Note: the PDK is modified. The flow below ran on IHP SG13G2 with a modified .lib file, in which the cells' delays, pin capacitances and power were randomly rescaled. The results are therefore not those of the original IHP SG13G2. The other PDK files (.lef, .gds, wire RC) are unchanged.

[src/rtl/tri_bus_arbiter_if.sv]
// Request/grant bundle between bus agents and the tristate arbiter.
// master: agent side (drives req); slave: arbiter side (drives the rest).
interface tri_bus_arbiter_if #(
  parameter int N = 4
);
  localparam int OW = $clog2(N);

  logic [N-1:0]  req;
  logic [N-1:0]  gnt;
  logic [N-1:0]  en;
  logic [OW-1:0] owner;
  logic          last;
  logic          busy;

  modport master (
    output req,
    input  gnt,
    input  en,
    input  owner,
    input  last,
    input  busy
  );

  modport slave (
    input  req,
    output gnt,
    output en,
    output owner,
    output last,
    output busy
  );
endinterface

[src/rtl/tri_bus_arbiter.sv]
// Round-robin tristate bus arbiter with burst cap and turnaround gaps.
// Ports: clk, rst_n (async low), bus (slave: req in; gnt/en/owner/last/busy out).
module tri_bus_arbiter #(
  parameter int N         = 4,
  parameter int MAX_BURST = 8,
  parameter int TURN_CYC  = 1
) (
  input logic               clk,
  input logic               rst_n,
  tri_bus_arbiter_if.slave  bus
);
  localparam int OW = $clog2(N);
  localparam int BW = $clog2(MAX_BURST + 1);
  localparam int TW = $clog2(TURN_CYC + 1);
  localparam bit LAST1 = (MAX_BURST == 1);

  typedef enum logic [1:0] {
    IDLE,
    DRIVE,
    TURN
  } state_t;

  state_t        state;
  logic [N-1:0]  gnt_q;
  logic [N-1:0]  en_q;
  logic [OW-1:0] owner_q;
  logic [OW-1:0] ptr_q;
  logic          last_q;
  logic          busy_q;
  logic [BW-1:0] bcnt;
  logic [TW-1:0] tcnt;

  logic [2*N-1:0] dbl;
  logic [N-1:0]   rot;
  logic [OW-1:0]  off;
  logic [OW:0]    sum;
  logic           win_vld;
  logic [OW-1:0]  win_idx;
  logic [OW-1:0]  nxt_ptr;
  logic [N-1:0]   win_oh;
  logic           own_req;
  logic           cap_hit;
  logic           turn_end;

  // Rotate req so bit 0 is the priority pointer; the lowest
  // set bit of the rotated vector is the round-robin winner.
  always_comb begin
    dbl = {bus.req, bus.req} >> ptr_q;
    rot = dbl[N-1:0];
    win_vld = |rot;
    off = '0;
    for (int i = N - 1; i >= 0; i--) begin
      if (rot[i]) off = OW'(i);
    end
    sum = {1'b0, ptr_q} + {1'b0, off};
    if (sum >= (OW + 1)'(N)) begin
      sum = sum - (OW + 1)'(N);
    end
    win_idx = sum[OW-1:0];
  end

  always_comb begin
    nxt_ptr = win_idx + 1'b1;
    if (win_idx == OW'(N - 1)) nxt_ptr = '0;
    win_oh = N'(1) << win_idx;
  end

  assign own_req  = bus.req[owner_q];
  assign cap_hit  = (bcnt == BW'(MAX_BURST));
  assign turn_end = (tcnt == TW'(TURN_CYC));

  always_ff @(posedge clk or negedge rst_n) begin
    if (!rst_n) begin
      state   <= IDLE;
      gnt_q   <= '0;
      en_q    <= '0;
      owner_q <= '0;
      ptr_q   <= '0;
      last_q  <= 1'b0;
      busy_q  <= 1'b0;
      bcnt    <= '0;
      tcnt    <= '0;
    end else begin
      unique case (state)
        IDLE, TURN: begin
          if (state == TURN && !turn_end) begin
            tcnt <= tcnt + 1'b1;
          end else if (win_vld) begin
            state   <= DRIVE;
            gnt_q   <= win_oh;
            en_q    <= win_oh;
            owner_q <= win_idx;
            ptr_q   <= nxt_ptr;
            bcnt    <= BW'(1);
            last_q  <= LAST1;
            busy_q  <= 1'b1;
            tcnt    <= '0;
          end else begin
            state  <= IDLE;
            busy_q <= 1'b0;
            bcnt   <= '0;
            tcnt   <= '0;
          end
        end
        DRIVE: begin
          // Release or cap both end the grant; no last
          // pulse is generated for a released grant.
          if (!own_req || cap_hit) begin
            state  <= TURN;
            gnt_q  <= '0;
            en_q   <= '0;
            last_q <= 1'b0;
            tcnt   <= TW'(1);
          end else begin
            bcnt   <= bcnt + 1'b1;
            last_q <= ((bcnt + 1'b1) == BW'(MAX_BURST));
          end
        end
        default: begin
          state  <= IDLE;
          gnt_q  <= '0;
          en_q   <= '0;
          last_q <= 1'b0;
          busy_q <= 1'b0;
        end
      endcase
    end
  end

  assign bus.gnt   = gnt_q;
  assign bus.en    = en_q;
  assign bus.owner = owner_q;
  assign bus.last  = last_q;
  assign bus.busy  = busy_q;
endmodule

[src/flat_wrapper.sv]
// flat-port wrapper written by rule: the top's interface ports become plain ports
module tri_bus_arbiter_flat 
#(
  parameter int N         = 4,
  parameter int MAX_BURST = 8,
  parameter int TURN_CYC  = 1
)
  (clk, rst_n, bus_req, bus_gnt, bus_en, bus_owner, bus_last, bus_busy);
  tri_bus_arbiter_if #(.N(N)) bus_i ();
  input logic clk;
  input logic rst_n;
  input wire logic [$bits(bus_i.req)-1:0] bus_req;
  output wire logic [$bits(bus_i.gnt)-1:0] bus_gnt;
  output wire logic [$bits(bus_i.en)-1:0] bus_en;
  output wire logic [$bits(bus_i.owner)-1:0] bus_owner;
  output wire logic [$bits(bus_i.last)-1:0] bus_last;
  output wire logic [$bits(bus_i.busy)-1:0] bus_busy;
  assign bus_i.req = bus_req;
  assign bus_gnt = bus_i.gnt;
  assign bus_en = bus_i.en;
  assign bus_owner = bus_i.owner;
  assign bus_last = bus_i.last;
  assign bus_busy = bus_i.busy;
  tri_bus_arbiter #(.N(N), .MAX_BURST(MAX_BURST), .TURN_CYC(TURN_CYC)) u_core (.clk(clk), .rst_n(rst_n), .bus(bus_i));
endmodule
[config.mk]
export PLATFORM = ihp-sg13g2
export DESIGN_NAME = tri_bus_arbiter_flat
export DESIGN_NICKNAME = d
export VERILOG_FILES = /design/src/rtl/tri_bus_arbiter_if.sv /design/src/rtl/tri_bus_arbiter.sv /design/src/flat_wrapper.sv
export SDC_FILE = /design/constraint.sdc
export NUM_CORES = 1
export LEC_CHECK = 0
export ABC_AREA = 1
export BUFFER_PORTS_ARGS = -buffer_cell sg13g2_buf_2
export CORE_ASPECT_RATIO = 1.5
export CORE_UTILIZATION = 35
export DETAILED_ROUTE_END_ITERATION = 8
export LIB_FILES = /design/modified/sg13g2_stdcell_typ_1p20V_25C.lib
export PLACE_DENSITY_LB_ADDON = 0.2
export SYNTH_ARGS = -nofsm -noshare
export SYNTH_HDL_FRONTEND = slang
export SYNTH_SLANG_ARGS = --single-unit
[constraint.sdc]
create_clock -name clk -period 0.8 [get_ports clk]
set_input_delay 0.04 -clock clk [delete_from_list [all_inputs] [get_ports clk]]
set_output_delay 0.04 -clock clk [all_outputs]
set_load 0.1 [all_outputs]
[ihp-sg13g2_excerpts/config.mk]
# Excerpt of ihp-sg13g2/config.mk
# A value set with ?= is a default, which the design's own settings replace.
export DONT_USE_CELLS += \
sg13g2_lgcp_1 \
sg13g2_sighold \
sg13g2_slgcp_1 \
sg13g2_dfrbp_2
export MIN_ROUTING_LAYER    ?= Metal2
export MAX_ROUTING_LAYER    ?= Metal5
[ihp-sg13g2_excerpts/tech.lef]
# Excerpt of ihp-sg13g2/lef/sg13g2_tech.lef
LAYER Metal1
  TYPE ROUTING ;
  DIRECTION HORIZONTAL ;
  PITCH 0.42 ;
  WIDTH 0.16 ;
END Metal1
LAYER Metal2
  TYPE ROUTING ;
  DIRECTION VERTICAL ;
  PITCH 0.48 ;
  WIDTH 0.20 ;
END Metal2
LAYER Metal3
  TYPE ROUTING ;
  DIRECTION HORIZONTAL ;
  PITCH 0.42 ;
  WIDTH 0.20 ;
END Metal3
LAYER Metal4
  TYPE ROUTING ;
  DIRECTION VERTICAL ;
  PITCH 0.48 ;
  WIDTH 0.20 ;
END Metal4
LAYER Metal5
  TYPE ROUTING ;
  DIRECTION HORIZONTAL ;
  PITCH 0.42 ;
  WIDTH 0.20 ;
END Metal5
# Excerpt of ihp-sg13g2/lef/sg13g2_stdcell.lef
SITE CoreSite
  CLASS CORE ;
  SIZE 0.48 BY 3.78 ;
END CoreSite
[ihp-sg13g2_excerpts/setRC.tcl]
# Excerpt of ihp-sg13g2/setRC.tcl
# kohm/um and pF/um, for estimates until the routed wires are extracted.
set_layer_rc -layer Metal2 -resistance 2.53519E-03 -capacitance 1.69121E-04
set_layer_rc -layer Metal3 -resistance 1.54329E-03 -capacitance 1.82832E-04
set_layer_rc -layer Metal4 -resistance 6.31424E-04 -capacitance 1.66454E-04
set_layer_rc -layer Metal5 -resistance 6.84051E-04 -capacitance 8.57431E-05
set_wire_rc -signal -resistance 2.07259E-03 -capacitance 1.73072E-04
set_wire_rc -clock -resistance 2.48603E-03 -capacitance 1.44812E-04
[ihp-sg13g2_excerpts/modified/cells.lib]
/* Modified .lib (not the original IHP SG13G2 values) */
/* An excerpt, not the whole library; the values are the modified ones that the flow read. It holds,
   for a selection of cell families, the type with the most instances after synthesis of the first
   run. Some cells of the worst setup path after layout of the first run are included. Delay tables
   are given for some arcs of that path, cut to the rows and columns near its slews and loads. The
   other tables are samples, cut to their first index points. Other cells, attributes and tables are
   omitted. */
/* /design/modified/sg13g2_stdcell_typ_1p20V_25C.lib (modified) */
library (sg13g2_stdcell_typ_1p20V_25C) {
  delay_model : table_lookup;
  capacitive_load_unit (1,pf);
  leakage_power_unit : "1pW";
  time_unit : "1ns";
  voltage_unit : "1V";
  input_threshold_pct_fall : 50;
  input_threshold_pct_rise : 50;
  nom_voltage : 1.2;
  output_threshold_pct_fall : 50;
  output_threshold_pct_rise : 50;
  slew_lower_threshold_pct_fall : 20;
  slew_lower_threshold_pct_rise : 20;
  slew_upper_threshold_pct_fall : 80;
  slew_upper_threshold_pct_rise : 80;
  power_lut_template (POWER_7x7ds1) {
    variable_1 : input_transition_time;
    variable_2 : total_output_net_capacitance;
  }
  lu_table_template (TIMING_DELAY_7x7ds1) {
    variable_1 : input_net_transition;
    variable_2 : total_output_net_capacitance;
  }
  power_lut_template (passive_POWER_7x1ds1) {
    variable_1 : input_transition_time;
  }
  cell (sg13g2_a21oi_1) {
    area : 9.072;
    cell_leakage_power : 230.099;
    pin (Y) {
      direction : "output";
      function : "!((A1*A2)+B1)";
      max_capacitance : 0.3;
      timing () {
        related_pin : "A1";
        timing_sense : negative_unate;
        timing_type : combinational;
        cell_rise (TIMING_DELAY_7x7ds1) {
          index_1 ("0.0186, 0.0966");
          index_2 ("0.001, 0.0234");
          values ( \
            "0.0361209, 0.137601", \
            "0.0559388, 0.162595" \
          );
        }
      }
    }
    pin (A1) {
      direction : "input";
      capacitance : 0.0022303;
      rise_capacitance : 0.00220958;
      fall_capacitance : 0.00225102;
    }
    pin (A2) {
      direction : "input";
      capacitance : 0.00225662;
      rise_capacitance : 0.00229091;
      fall_capacitance : 0.00222234;
    }
    pin (B1) {
      direction : "input";
      capacitance : 0.00212993;
      rise_capacitance : 0.00218211;
      fall_capacitance : 0.00207776;
    }
  }
  cell (sg13g2_buf_1) {
    area : 7.2576;
    cell_leakage_power : 178.714;
    pin (X) {
      direction : "output";
      function : "A";
      max_capacitance : 0.3;
      timing () {
        related_pin : "A";
        timing_sense : positive_unate;
        timing_type : combinational;
        cell_rise (TIMING_DELAY_7x7ds1) {
          index_1 ("0.0186, 0.0966");
          index_2 ("0.001, 0.0234, 0.039");
          values ( \
            "0.0263415, 0.061117, 0.0842122", \
            "0.0439764, 0.0790908, 0.102224" \
          );
        }
      }
    }
    pin (A) {
      direction : "input";
      capacitance : 0.00165227;
      rise_capacitance : 0.00167369;
      fall_capacitance : 0.00163086;
    }
  }
  cell (sg13g2_dfrbpq_1) {
    area : 48.9888;
    cell_leakage_power : 571.778;
    pin (Q) {
      direction : "output";
      function : "IQ";
      max_capacitance : 0.3;
      timing () {
        related_pin : "CLK";
        timing_sense : non_unate;
        timing_type : rising_edge;
        cell_rise (TIMING_DELAY_7x7ds1) {
          index_1 ("0.0186, 0.0966");
          index_2 ("0.039, 0.0648, 0.108");
          values ( \
            "0.14568, 0.185208, 0.250956", \
            "0.166724, 0.206055, 0.271847" \
          );
        }
      }
    }
    pin (CLK) {
      direction : "input";
      capacitance : 0.0026035;
      rise_capacitance : 0.00279119;
      fall_capacitance : 0.00238453;
      internal_power () {
        rise_power (passive_POWER_7x1ds1) {
          index_1 ("0.0186, 0.0966");
          values ( \
            "0.0104945, 0.0101275" \
          );
        }
      }
    }
    pin (D) {
      direction : "input";
      capacitance : 0.00133444;
      rise_capacitance : 0.00132496;
      fall_capacitance : 0.00134394;
    }
    pin (RESET_B) {
      direction : "input";
      capacitance : 0.00478146;
      rise_capacitance : 0.00479079;
      fall_capacitance : 0.00477368;
    }
    ff (IQ,IQN) {
      clear : "RESET_B'";
      clocked_on : "CLK";
      next_state : "D";
    }
  }
  cell (sg13g2_inv_1) {
    area : 5.4432;
    cell_leakage_power : 65.5233;
    pin (Y) {
      direction : "output";
      function : "!(A)";
      max_capacitance : 0.3;
    }
    pin (A) {
      direction : "input";
      capacitance : 0.00263805;
      rise_capacitance : 0.00268566;
      fall_capacitance : 0.00259045;
    }
  }
  cell (sg13g2_inv_8) {
    area : 18.144;
    pin (Y) {
      direction : "output";
      function : "!(A)";
      max_capacitance : 2.4;
      timing () {
        related_pin : "A";
        timing_sense : negative_unate;
        timing_type : combinational;
        cell_fall (TIMING_DELAY_7x7ds1) {
          index_1 ("0.0966, 0.174");
          index_2 ("0.001, 0.1872");
          values ( \
            "0.0270438, 0.102561", \
            "0.0336861, 0.132094" \
          );
        }
      }
    }
    pin (A) {
      direction : "input";
      capacitance : 0.0206546;
      rise_capacitance : 0.0210239;
      fall_capacitance : 0.0202854;
    }
  }
  cell (sg13g2_nand2_1) {
    area : 7.2576;
    cell_leakage_power : 151.117;
    pin (Y) {
      direction : "output";
      function : "!(A*B)";
      max_capacitance : 0.3;
      timing () {
        related_pin : "A";
        timing_sense : negative_unate;
        timing_type : combinational;
        cell_fall (TIMING_DELAY_7x7ds1) {
          index_1 ("0.0186, 0.0966, 0.174");
          index_2 ("0.001, 0.0234");
          values ( \
            "0.0174866, 0.0720024", \
            "0.0307001, 0.0960474", \
            "0.0381482, 0.116695" \
          );
        }
      }
      internal_power () {
        related_pin : "B";
        rise_power (POWER_7x7ds1) {
          index_1 ("0.0186, 0.0966");
          index_2 ("0.001, 0.0234, 0.039");
          values ( \
            "0.00224424, 0.00241398, 0.00238558", \
            "0.00206872, 0.00225736, 0.00226334" \
          );
        }
      }
    }
    pin (A) {
      direction : "input";
      capacitance : 0.00288593;
      rise_capacitance : 0.00292764;
      fall_capacitance : 0.00284422;
    }
    pin (B) {
      direction : "input";
      capacitance : 0.00297812;
      rise_capacitance : 0.00309603;
      fall_capacitance : 0.0028602;
    }
  }
  cell (sg13g2_nor2_1) {
    area : 7.2576;
    cell_leakage_power : 82.9235;
    pin (Y) {
      direction : "output";
      function : "!(A+B)";
      max_capacitance : 0.3;
      internal_power () {
        related_pin : "B";
        rise_power (POWER_7x7ds1) {
          index_1 ("0.0186, 0.0966, 0.174");
          index_2 ("0.001, 0.0234");
          values ( \
            "0.00180351, 0.00214083", \
            "0.00173615, 0.00193633", \
            "0.00186057, 0.00191847" \
          );
        }
      }
    }
    pin (A) {
      direction : "input";
      capacitance : 0.00203726;
      rise_capacitance : 0.00201816;
      fall_capacitance : 0.00205635;
    }
    pin (B) {
      direction : "input";
      capacitance : 0.00195577;
      rise_capacitance : 0.00200516;
      fall_capacitance : 0.00190638;
    }
  }
  cell (sg13g2_nor2_2) {
    area : 10.8864;
    pin (Y) {
      direction : "output";
      function : "!(A+B)";
      max_capacitance : 0.3;
      timing () {
        related_pin : "A";
        timing_sense : negative_unate;
        timing_type : combinational;
        cell_rise (TIMING_DELAY_7x7ds1) {
          index_1 ("0.0186, 0.0966");
          index_2 ("0.001, 0.0234");
          values ( \
            "0.0212731, 0.0573496", \
            "0.0338732, 0.0739249" \
          );
        }
        cell_fall (TIMING_DELAY_7x7ds1) {
          index_1 ("0.0186, 0.0966");
          index_2 ("0.001, 0.0234");
          values ( \
            "0.0127682, 0.0274411", \
            "0.0264005, 0.0496616" \
          );
        }
      }
    }
    pin (A) {
      direction : "input";
      capacitance : 0.00388822;
      rise_capacitance : 0.00385759;
      fall_capacitance : 0.00391886;
    }
    pin (B) {
      direction : "input";
      capacitance : 0.00375489;
      rise_capacitance : 0.00385325;
      fall_capacitance : 0.00365653;
    }
  }
  cell (sg13g2_o21ai_1) {
    area : 9.072;
    cell_leakage_power : 188.694;
    pin (Y) {
      direction : "output";
      function : "!((A1+A2)*B1)";
      max_capacitance : 0.3;
      timing () {
        related_pin : "A1";
        timing_sense : negative_unate;
        timing_type : combinational;
        cell_rise (TIMING_DELAY_7x7ds1) {
          index_1 ("0.0186, 0.0966, 0.174");
          index_2 ("0.001, 0.0234");
          values ( \
            "0.0374312, 0.125231", \
            "0.053395, 0.143378", \
            "0.063775, 0.158908" \
          );
        }
      }
    }
    pin (A1) {
      direction : "input";
      capacitance : 0.00330412;
      rise_capacitance : 0.0033949;
      fall_capacitance : 0.00321334;
    }
    pin (A2) {
      direction : "input";
      capacitance : 0.00327379;
      rise_capacitance : 0.00345699;
      fall_capacitance : 0.00309059;
    }
    pin (B1) {
      direction : "input";
      capacitance : 0.00314544;
      rise_capacitance : 0.00323363;
      fall_capacitance : 0.00305725;
    }
  }
}
Results with the modified .lib:
# Cells and area after synthesis of the first run, for the excerpt's cell types
[synth_cell_usage] lib_cell="nor2_1" n=36 area_um2=261.3
[synth_cell_usage] lib_cell="nor2_2" n=27 area_um2=293.9
[synth_cell_usage] lib_cell="nand2_1" n=25 area_um2=181.4
[synth_cell_usage] lib_cell="dfrbpq_1" n=17 area_um2=832.8
[synth_cell_usage] lib_cell="o21ai_1" n=11 area_um2=99.8
[synth_cell_usage] lib_cell="inv_1" n=10 area_um2=54.4
[synth_cell_usage] lib_cell="buf_1" n=5 area_um2=36.3
[synth_cell_usage] lib_cell="a21oi_1" n=2 area_um2=18.1
[synth_cell_usage] lib_cell="inv_8" n=1 area_um2=18.1
[synth_cell_usage] lib_cell="types not in the excerpt (11)" n=34 area_um2=377.4
[synth_cell_usage] lib_cell="total" n=168 area_um2=2173.7

# Slew, load and delay along the final worst setup path of the first run
# Extracted parasitics: loads include the wires, and delays are computed at the effective capacitance, not at the whole load.
[layout_launch] path_type="reg2reg" launch_clock_arrival_ns=0.0885
[layout_arcs] lib_cell="dfrbpq_1" arc="CLK->Q" edges="rise->rise" wire_delay_in_ns=0.0000 input_slew_ns=0.0181 output_load_pF=0.0519 arc_delay_ns=0.1650 out_arrival_ns=0.2536
[layout_arcs] lib_cell="inv_8" arc="A->Y" edges="rise->fall" wire_delay_in_ns=0.0005 input_slew_ns=0.1182 output_load_pF=0.0286 arc_delay_ns=0.0410 out_arrival_ns=0.2950
[layout_arcs] lib_cell="nor2_2" arc="B->Y" edges="fall->rise" wire_delay_in_ns=0.0001 input_slew_ns=0.0278 output_load_pF=0.0103 arc_delay_ns=0.0337 out_arrival_ns=0.3288
[layout_arcs] lib_cell="nor2_2" arc="B->Y" edges="rise->fall" wire_delay_in_ns=0.0001 input_slew_ns=0.0320 output_load_pF=0.0064 arc_delay_ns=0.0165 out_arrival_ns=0.3454
[layout_arcs] lib_cell="nor2_1" arc="B->Y" edges="fall->rise" wire_delay_in_ns=0.0000 input_slew_ns=0.0133 output_load_pF=0.0055 arc_delay_ns=0.0324 out_arrival_ns=0.3779
[layout_arcs] lib_cell="nor2_2" arc="B->Y" edges="rise->fall" wire_delay_in_ns=0.0000 input_slew_ns=0.0343 output_load_pF=0.0075 arc_delay_ns=0.0177 out_arrival_ns=0.3957
[layout_arcs] lib_cell="nor2_2" arc="A->Y" edges="fall->rise" wire_delay_in_ns=0.0000 input_slew_ns=0.0123 output_load_pF=0.0165 arc_delay_ns=0.0449 out_arrival_ns=0.4406
[layout_arcs] lib_cell="nand2_2" arc="B->Y" edges="rise->fall" wire_delay_in_ns=0.0002 input_slew_ns=0.0443 output_load_pF=0.0130 arc_delay_ns=0.0397 out_arrival_ns=0.4805
[layout_arcs] lib_cell="nand2_2" arc="A->Y" edges="fall->rise" wire_delay_in_ns=0.0002 input_slew_ns=0.0298 output_load_pF=0.0229 arc_delay_ns=0.0326 out_arrival_ns=0.5133
[layout_arcs] lib_cell="buf_1" arc="A->X" edges="rise->rise" wire_delay_in_ns=0.0001 input_slew_ns=0.0400 output_load_pF=0.0255 arc_delay_ns=0.0690 out_arrival_ns=0.5824
[layout_arcs] lib_cell="nor2_2" arc="A->Y" edges="rise->fall" wire_delay_in_ns=0.0001 input_slew_ns=0.0583 output_load_pF=0.0070 arc_delay_ns=0.0248 out_arrival_ns=0.6072
[layout_arcs] lib_cell="nand2_1" arc="B->Y" edges="fall->rise" wire_delay_in_ns=0.0000 input_slew_ns=0.0156 output_load_pF=0.0060 arc_delay_ns=0.0230 out_arrival_ns=0.6302
[layout_arcs] lib_cell="nand2_1" arc="A->Y" edges="rise->fall" wire_delay_in_ns=0.0001 input_slew_ns=0.0207 output_load_pF=0.0037 arc_delay_ns=0.0244 out_arrival_ns=0.6546
[layout_path_end] arrival_time_ns=0.6547 required_time_ns=0.8297 path_slack_ns=0.1750

Results with the modified .lib:
==> metrics.md, run 1 <==
| Metric | Value |
|---|---|
| Syn_area_per_cell | 12.94 µm² |
| Pwr dens | 2119 mW/mm² |
| CTS Buf Count | 5 |
| WL final | 4030 µm |
| Reg2Reg Depth | 12 |
| Global-route wire length before repair | 6667 µm |
| Filler cells | 397 |
| DR iter-0 viols | 47 |
| YS warnings | 1 |
| CTS Hold Bufs | 0 |
| Leakage | 308.3 nW |
| Internal power | 2.942 mW |
| Gp weighted congestion | 0.4556 |
| Largest net degree at the start of global routing | 9 |
| RSZ-0062 raised after global routing | false |
| Clk pwr share | 14.3% |
| CTS root buffer | buf_4 |
| Post-route ant nets | 0 |
| Total power | 5.082 mW |
| Die area | 0.01307 mm² |
| Post-CTS Setup Bufs | 0 |
| Post-Route Skew | 0.002929 ns |
| Worst reg2reg path startpoint | u_core.ptr_q[0] |
| Critical Path End Type | flop |
| Net Sw Power | 2.140 mW |
| Mapped Cells | 168 |
| Initial Utilization | 36.03% |
| Ports | 18 |
| Cell Count, Final, Fillers Out | 192 |
| # Taps | 0 |
| GRT overflow | 0 |
| Leading cell types in the layout, fill and taps excluded | nor2_1 (36), nor2_2 (27), nand2_1 (25) |
| Later-pin clock latency in the skew report | 0.09 ns |
| Most common cell after layout, fill and taps aside | nor2_1 |
| Seq/Total Area, Yosys | 38.31% |
| Critical Path RT | 0.83 ns |
| TritonCTS clock tree | built |
| Fin. Hold Viols | 0 |
| Setup ws final | 0.1750 ns |
| WP data arrival | 0.65 ns |
| Final setup viols | 0 |
| Status | finished, final reports clean |
| Drt drc | 0 |
| Comb power frac | 51.6% |
| Diode count | 0 |
| Layout cell share with drive strength beyond 1 | 34.38% |
| Setup crit start kind | flop |
| # rows | 25 |
| Count of cell types in the netlist | 20 |
| Syn Std Cell Area | 0.002174 mm² |
| Die Ht | 131.5 µm |
| Max-fanout violation count | 0 |
| Min Hold Slack | 0.06563 ns |
| Fmax | 1.600 GHz |
| PortBufs | 17 |
| Die Wd | 99.35 µm |
| Layout area overhead | 10.35% |
| VDD IR-drop max | 13,250 µV |
| Routed via count | 1,065 |
| Vias in the first global route | 1,071 |
| Antenna violations before repair | 0 |
| Net Count, Synth | 174 |
| Inst Count DP | 184 |
| Slew @ Worst Pin | 0.1330 ns |
| Setup TNS | 0 ns |
| Final instance area | 0.002399 mm² |
| Final net count | 197 |
| Post-layout util | 39.76% |
| Sw frac | 42.11% |
| Flop2flop setup slack | 0.17 ns |
| GR Util All Layers | 4.819% |
| Post-DP Area | 0.002283 mm² |
| Vias/cell | 5.547 |
| Worst-path clk slew | 0.02 ns |
| Max clock buf depth | 2 |
| CTS resizes | 0 |
| Detailed Routing Iterations Pass 1 | 4 |
| Final HPWL DP | 3352 µm |
| Part of the power in registers | 34.2% |
| H-tree levels | 2 |
| Max-slew violation count | 0 |
| Slew headroom | 94.69% |
| Critical R2R Capture | u_core.bus.gnt[0] |
| Wire length per cell | 20.99 µm |
| CP Max Fanout | 8 |
| Area of the core | 0.006033 mm² |
| Metal3 Wirelength | 1352 µm |
| Metal2 wire length | 2574 µm |
| FF+latch count, synth | 17 |
| Critical path class | reg2reg |
| Max cap viols | 0 |
| Min Tclk post-route | 0.6250 ns |
| Period utilisation layout | 78.13% |
| Place WS | 0.1645 ns |
| Routed Metal4 length | 103 µm |
| # clock sinks | 17 |
| Min-delay worst type | in2async |
[final cells by class]
| cell class | instances | area [µm²] | share of cell area, % |
|---|---|---|---|
| clock buffers | 8 | 116.1 | 4.841 |
| inverters | 15 | 108.9 | 4.539 |
| multi-input cells | 130 | 1150 | 47.96 |
| flip-flops and latches | 17 | 832.8 | 34.72 |
| repair buffers | 22 | 190.5 | 7.943 |
[power groups by stage]
stage / registers (mW) / clock network (mW) / logic [mW]
2_1_floorplan: 2.08 / 0 / 1.80
3_3_place_gp: 1.74 / 0 / 2.59
3_5_place_dp: 1.74 / 0 / 2.63
4_1_cts: 1.74 / 0.740 / 2.64
5_1_grt: 1.78 / 0.780 / 2.94
6_report: 1.74 / 0.725 / 2.62
[cell usage after synthesis, drive strengths merged]
cell type	n	area (µm²)
o21ai	11	99.79
nand3	6	54.43
dfrbpq	17	832.8
nand2	30	235.9
nand2b	2	18.14
buf	6	81.65
a21oi	3	32.66
nor3	13	132.5
inv	15	108.9
nor2b	2	21.77
nor2	63	555.2
[sequential cells by signal (all words and copies together) (netlist names)]
register / flops
u_core.bcnt: 4
u_core.tcnt: 1
u_core.bus.busy: 1
u_core.bus.last: 1
u_core.ptr_q: 2
u_core.state: 2
u_core.bus.gnt: 4
u_core.bus.owner: 2
[routing by layer]
layer   share of wire [%]  global-route usage [%]  up-vias
Metal5                  0                       0        -
Metal1                  -                       -      582
Metal2                 64                   13.96      464
Metal4                2.6                  0.1814        0
Metal3                 34                   5.940       19
[how the worst max path moves through the flow]
| stage | slack (ns) | cells after the start | to | start |
|---|---|---|---|---|
| 2_1_floorplan | 0.12 | 11 | u_core.bus.gnt[0] | u_core.bus.owner[0] |
| 3_3_place_gp | 0.19 | 11 | u_core.bus.gnt[3] | u_core.ptr_q[1] |
| 3_5_place_dp | 0.16 | 12 | u_core.bus.gnt[0] | u_core.ptr_q[0] |
| 4_1_cts | 0.17 | 12 | u_core.bus.gnt[0] | u_core.ptr_q[0] |
| 5_1_grt | 0.09 | 12 | u_core.bus.gnt[0] | u_core.ptr_q[0] |
| 6_report | 0.17 | 12 | u_core.bus.gnt[0] | u_core.ptr_q[0] |
[worst max-delay path: stages, from the launching register on]
cell and delay (ns):
dfrbpq_1 0.17, inv_8 0.04, nor2_2 0.03, nor2_2 0.02, nor2_1 0.03, nor2_2 0.02
nor2_2 0.04, nand2_2 0.04, nand2_2 0.03, buf_1 0.07, nor2_2 0.02, nand2_1 0.02
nand2_1 0.02
[cell families (layout without fill, tap and decap cells)]
group | count (synthesis) | in the layout | synth area share (%)
compound gates | 14 | 14 | 6.093
buf+inv | 21 | 45 | 8.765
flops | 17 | 17 | 38.31
simple gates | 116 | 116 | 46.83
No activity file was read; power rests on OpenSTA's default activity.
==> inputs of run 2 (changes only) <==
Settings changed: ABC_AREA 1 to 0, CORE_ASPECT_RATIO 1.5 to unset.
Results with the modified .lib:
==> run 2 against run 1 <==
Net effect:
- first-iteration DRC count up 13%
- core utilization up 0.51 points
- routed wire length down 12%
- area after synthesis down 9.3%
- final area down 10%
- setup slack worse by 0.011 ns
- flip-flop and latch count unchanged
- critical path depth down 7
- synthesized cell count down 24%
- critical path type unchanged
- largest cell class unchanged
==> metrics.md, run 2 <==
| Metric | Value |
|---|---|
| Final setup viols | 0 |
| Cell Count, Final, Fillers Out | 150 |
| Ys flop type | dfrbpq_1 |
| Post-DP Area | 0.002036 mm² |
| Slowest stage cell on the critical path | mux4_1 |
| YS warnings | 1 |
| Fin. Hold Viols | 0 |
| Area of the core | 0.005343 mm² |
| Ports | 18 |
| Pwr dens | 2124 mW/mm² |
| GRT overflow | 0 |
| GR Util All Layers | 4.430% |
| Worst Setup EP | u_core.bcnt[0] |
| Post-layout util | 40.27% |
| RSZ-0062 raised after global routing | false |
| CTS Hold Bufs | 0 |
| Final instance area | 0.002152 mm² |
| Net Count, Synth | 134 |
| Initial Utilization | 36.91% |
| Leakage | 276.2 nW |
| Seq/Total Area, Yosys | 42.23% |
| Period utilisation layout | 79.56% |
| Worst-path clk slew | 0.02 ns |
| # clock sinks | 17 |
| Flop2flop setup slack | 0.16 ns |
| Yosys top cell area share | 42.23% |
| Post-Route Skew | 0.002722 ns |
| Gr busiest metal | Metal2 |
| Syn Std Cell Area | 0.001972 mm² |
| VDD IR-drop max | 9220 µV |
| CTS resizes | 0 |
| H-tree levels | 2 |
| Reg2Reg Depth | 5 |
| Detailed Routing Iterations Pass 1 | 4 |
| CP Max Fanout | 4 |
| Leading cell types in the layout, fill and taps excluded | o21ai_1 (20), buf_2 (18), dfrbpq_1 (17) |
| Global-route wire length before repair | 5817 µm |
| Die Ht | 110.1 µm |
| Routed via count | 927 |
| Synth area leaders | dfrbpq_1 (42%), o21ai_1 (9.2%), nand2b_1 (5.1%), a21oi_1 (4.6%), nor2b_1 (4.1%) |
| Synth top cells by count | o21ai_1 (20), dfrbpq_1 (17), nand2b_1 (11) |
| Gp weighted congestion | 0.4865 |
| Slew @ Worst Pin | 0.1871 ns |
| Min Tclk post-route | 0.6365 ns |
| Fmax | 1.571 GHz |
| PortBufs | 17 |
| Filler cells | 344 |
| WL final | 3559 µm |
| Critical Path RT | 0.82 ns |
| CTS Buf Count | 5 |
| Critical path class | reg2reg |
| Synth area leader | dfrbpq_1 |
| Setup crit start kind | flop |
| Most common cell after layout, fill and taps aside | o21ai_1 |
| Final net count | 155 |
| Layout cell share with drive strength beyond 1 | 19.33% |
| Inst Count DP | 142 |
| Status | finished, final reports clean |
| Antenna violations before repair | 0 |
| Min-delay worst type | in2async |
| Metal3 GRT Util | 7.249% |
| Reg area | 832.8 µm² |
| # rows | 19 |
| Vias/cell | 6.180 |
| Vias in the first global route | 985 |
| Wire length per cell | 23.73 µm |
| Mapped Cells | 128 |
| Max clock buf depth | 2 |
| WP data arrival | 0.66 ns |
| DR iter-0 viols | 53 |
| Layout area overhead | 9.108% |
| Count leader, synth | o21ai_1 |
| Max-fanout violation count | 0 |
| # Taps | 0 |
| Final HPWL DP | 2714 µm |
| Min Hold Slack | 0.06776 ns |
| Count of cell types in the netlist | 28 |
| Worst reg2reg path startpoint | u_core.bus.owner[0] |
| CTS root buffer | buf_4 |
| Multi-input combinational cell area | 961.6 µm² |
| Drt drc | 0 |
| Syn_area_per_cell | 15.41 µm² |
| Crit-path cells | mux4_1, o21ai_1, nor3_2, or2_1, mux2_1 |
| Setup crit start | u_core.bus.owner[0] |
| Later-pin clock latency in the skew report | 0.09 ns |
| Die Wd | 110.1 µm |
| Critical Path End Type | flop |
| Max cap viols | 0 |
| TritonCTS clock tree | built |
| FF+latch count, synth | 17 |
| Post-route ant nets | 0 |
| CP peak stage delay | 0.21 ns |
| Grt Metal4 use | 0% |
| Critical R2R Capture | u_core.bcnt[0] |
| Max-slew violation count | 0 |
| Post-CTS Setup Bufs | 0 |
| Diode count | 0 |
| Die area | 0.01211 mm² |
| Global routing usage on Metal2 | 10.93% |
| Largest net degree at the start of global routing | 9 |
| Setup TNS | 0 ns |
| Slew headroom | 92.54% |
## run 2: how the worst min path moves through the flow
stage | slack (ns) | end | from | depth (start not counted)
6_report | 0.07 | u_core.bus.gnt[3] | rst_n | 1
5_1_grt | 0.07 | u_core.bus.gnt[2] | rst_n | 1
4_1_cts | 0.07 | u_core.bus.gnt[3] | rst_n | 1
3_5_place_dp | 0.15 | u_core.bus.last | u_core.bus.last | 2
3_3_place_gp | 0.15 | u_core.bus.gnt[1] | u_core.bus.gnt[1] | 2
2_1_floorplan | 0.09 | u_core.bcnt[0] | rst_n | 0
## run 2: stage by stage
step / power [mW] / setup slack (ns)
finish: 4.570 / 0.1635
global route: 4.833 / 0.1177
CTS: 4.589 / 0.1623
detailed placement: 3.843 / 0.1773
global placement: 3.815 / 0.1743
floorplan: 3.434 / 0.01955
## run 2: cell families after synthesis
logic type                after synthesis  share of synthesized area, %
and+or+nand+nor                        55                         26.13
AOI/OAI and AO/OA                      34                         16.47
DFF                                    17                         42.23
buffers and inverters                  16                         9.016
muxes                                   4                         4.692
xor gates and xnor gates                2                         1.472
## run 2: routing by layer
layer	vias to the layer above	routed length, µm
Metal1	497	-
Metal2	413	1800
Metal3	17	1671
Metal4	0	87
Metal5	-	0
## run 2: worst max-delay path: cells and delay by family (launching register included)
family / cells / cell delay [ns]
multiplexers: 2 / 0.30
AO/OA/AOI/OAI: 1 / 0.04
AND/OR/NAND/NOR: 2 / 0.10
flip-flops: 1 / 0.12
## run 2: layout make-up
type,count,share of cell area [%]
timing repair buffer,25,9.949
clock buffer,8,5.396
multi-input combinational,95,44.69
sequential,17,38.70
inverter,5,1.265
## run 2: report_power, final
part,total (mW),internal [mW],switching [mW]
sequential,1.77,1.55,0.221
combinational,2.07,0.781,1.29
clock,0.728,0.532,0.196
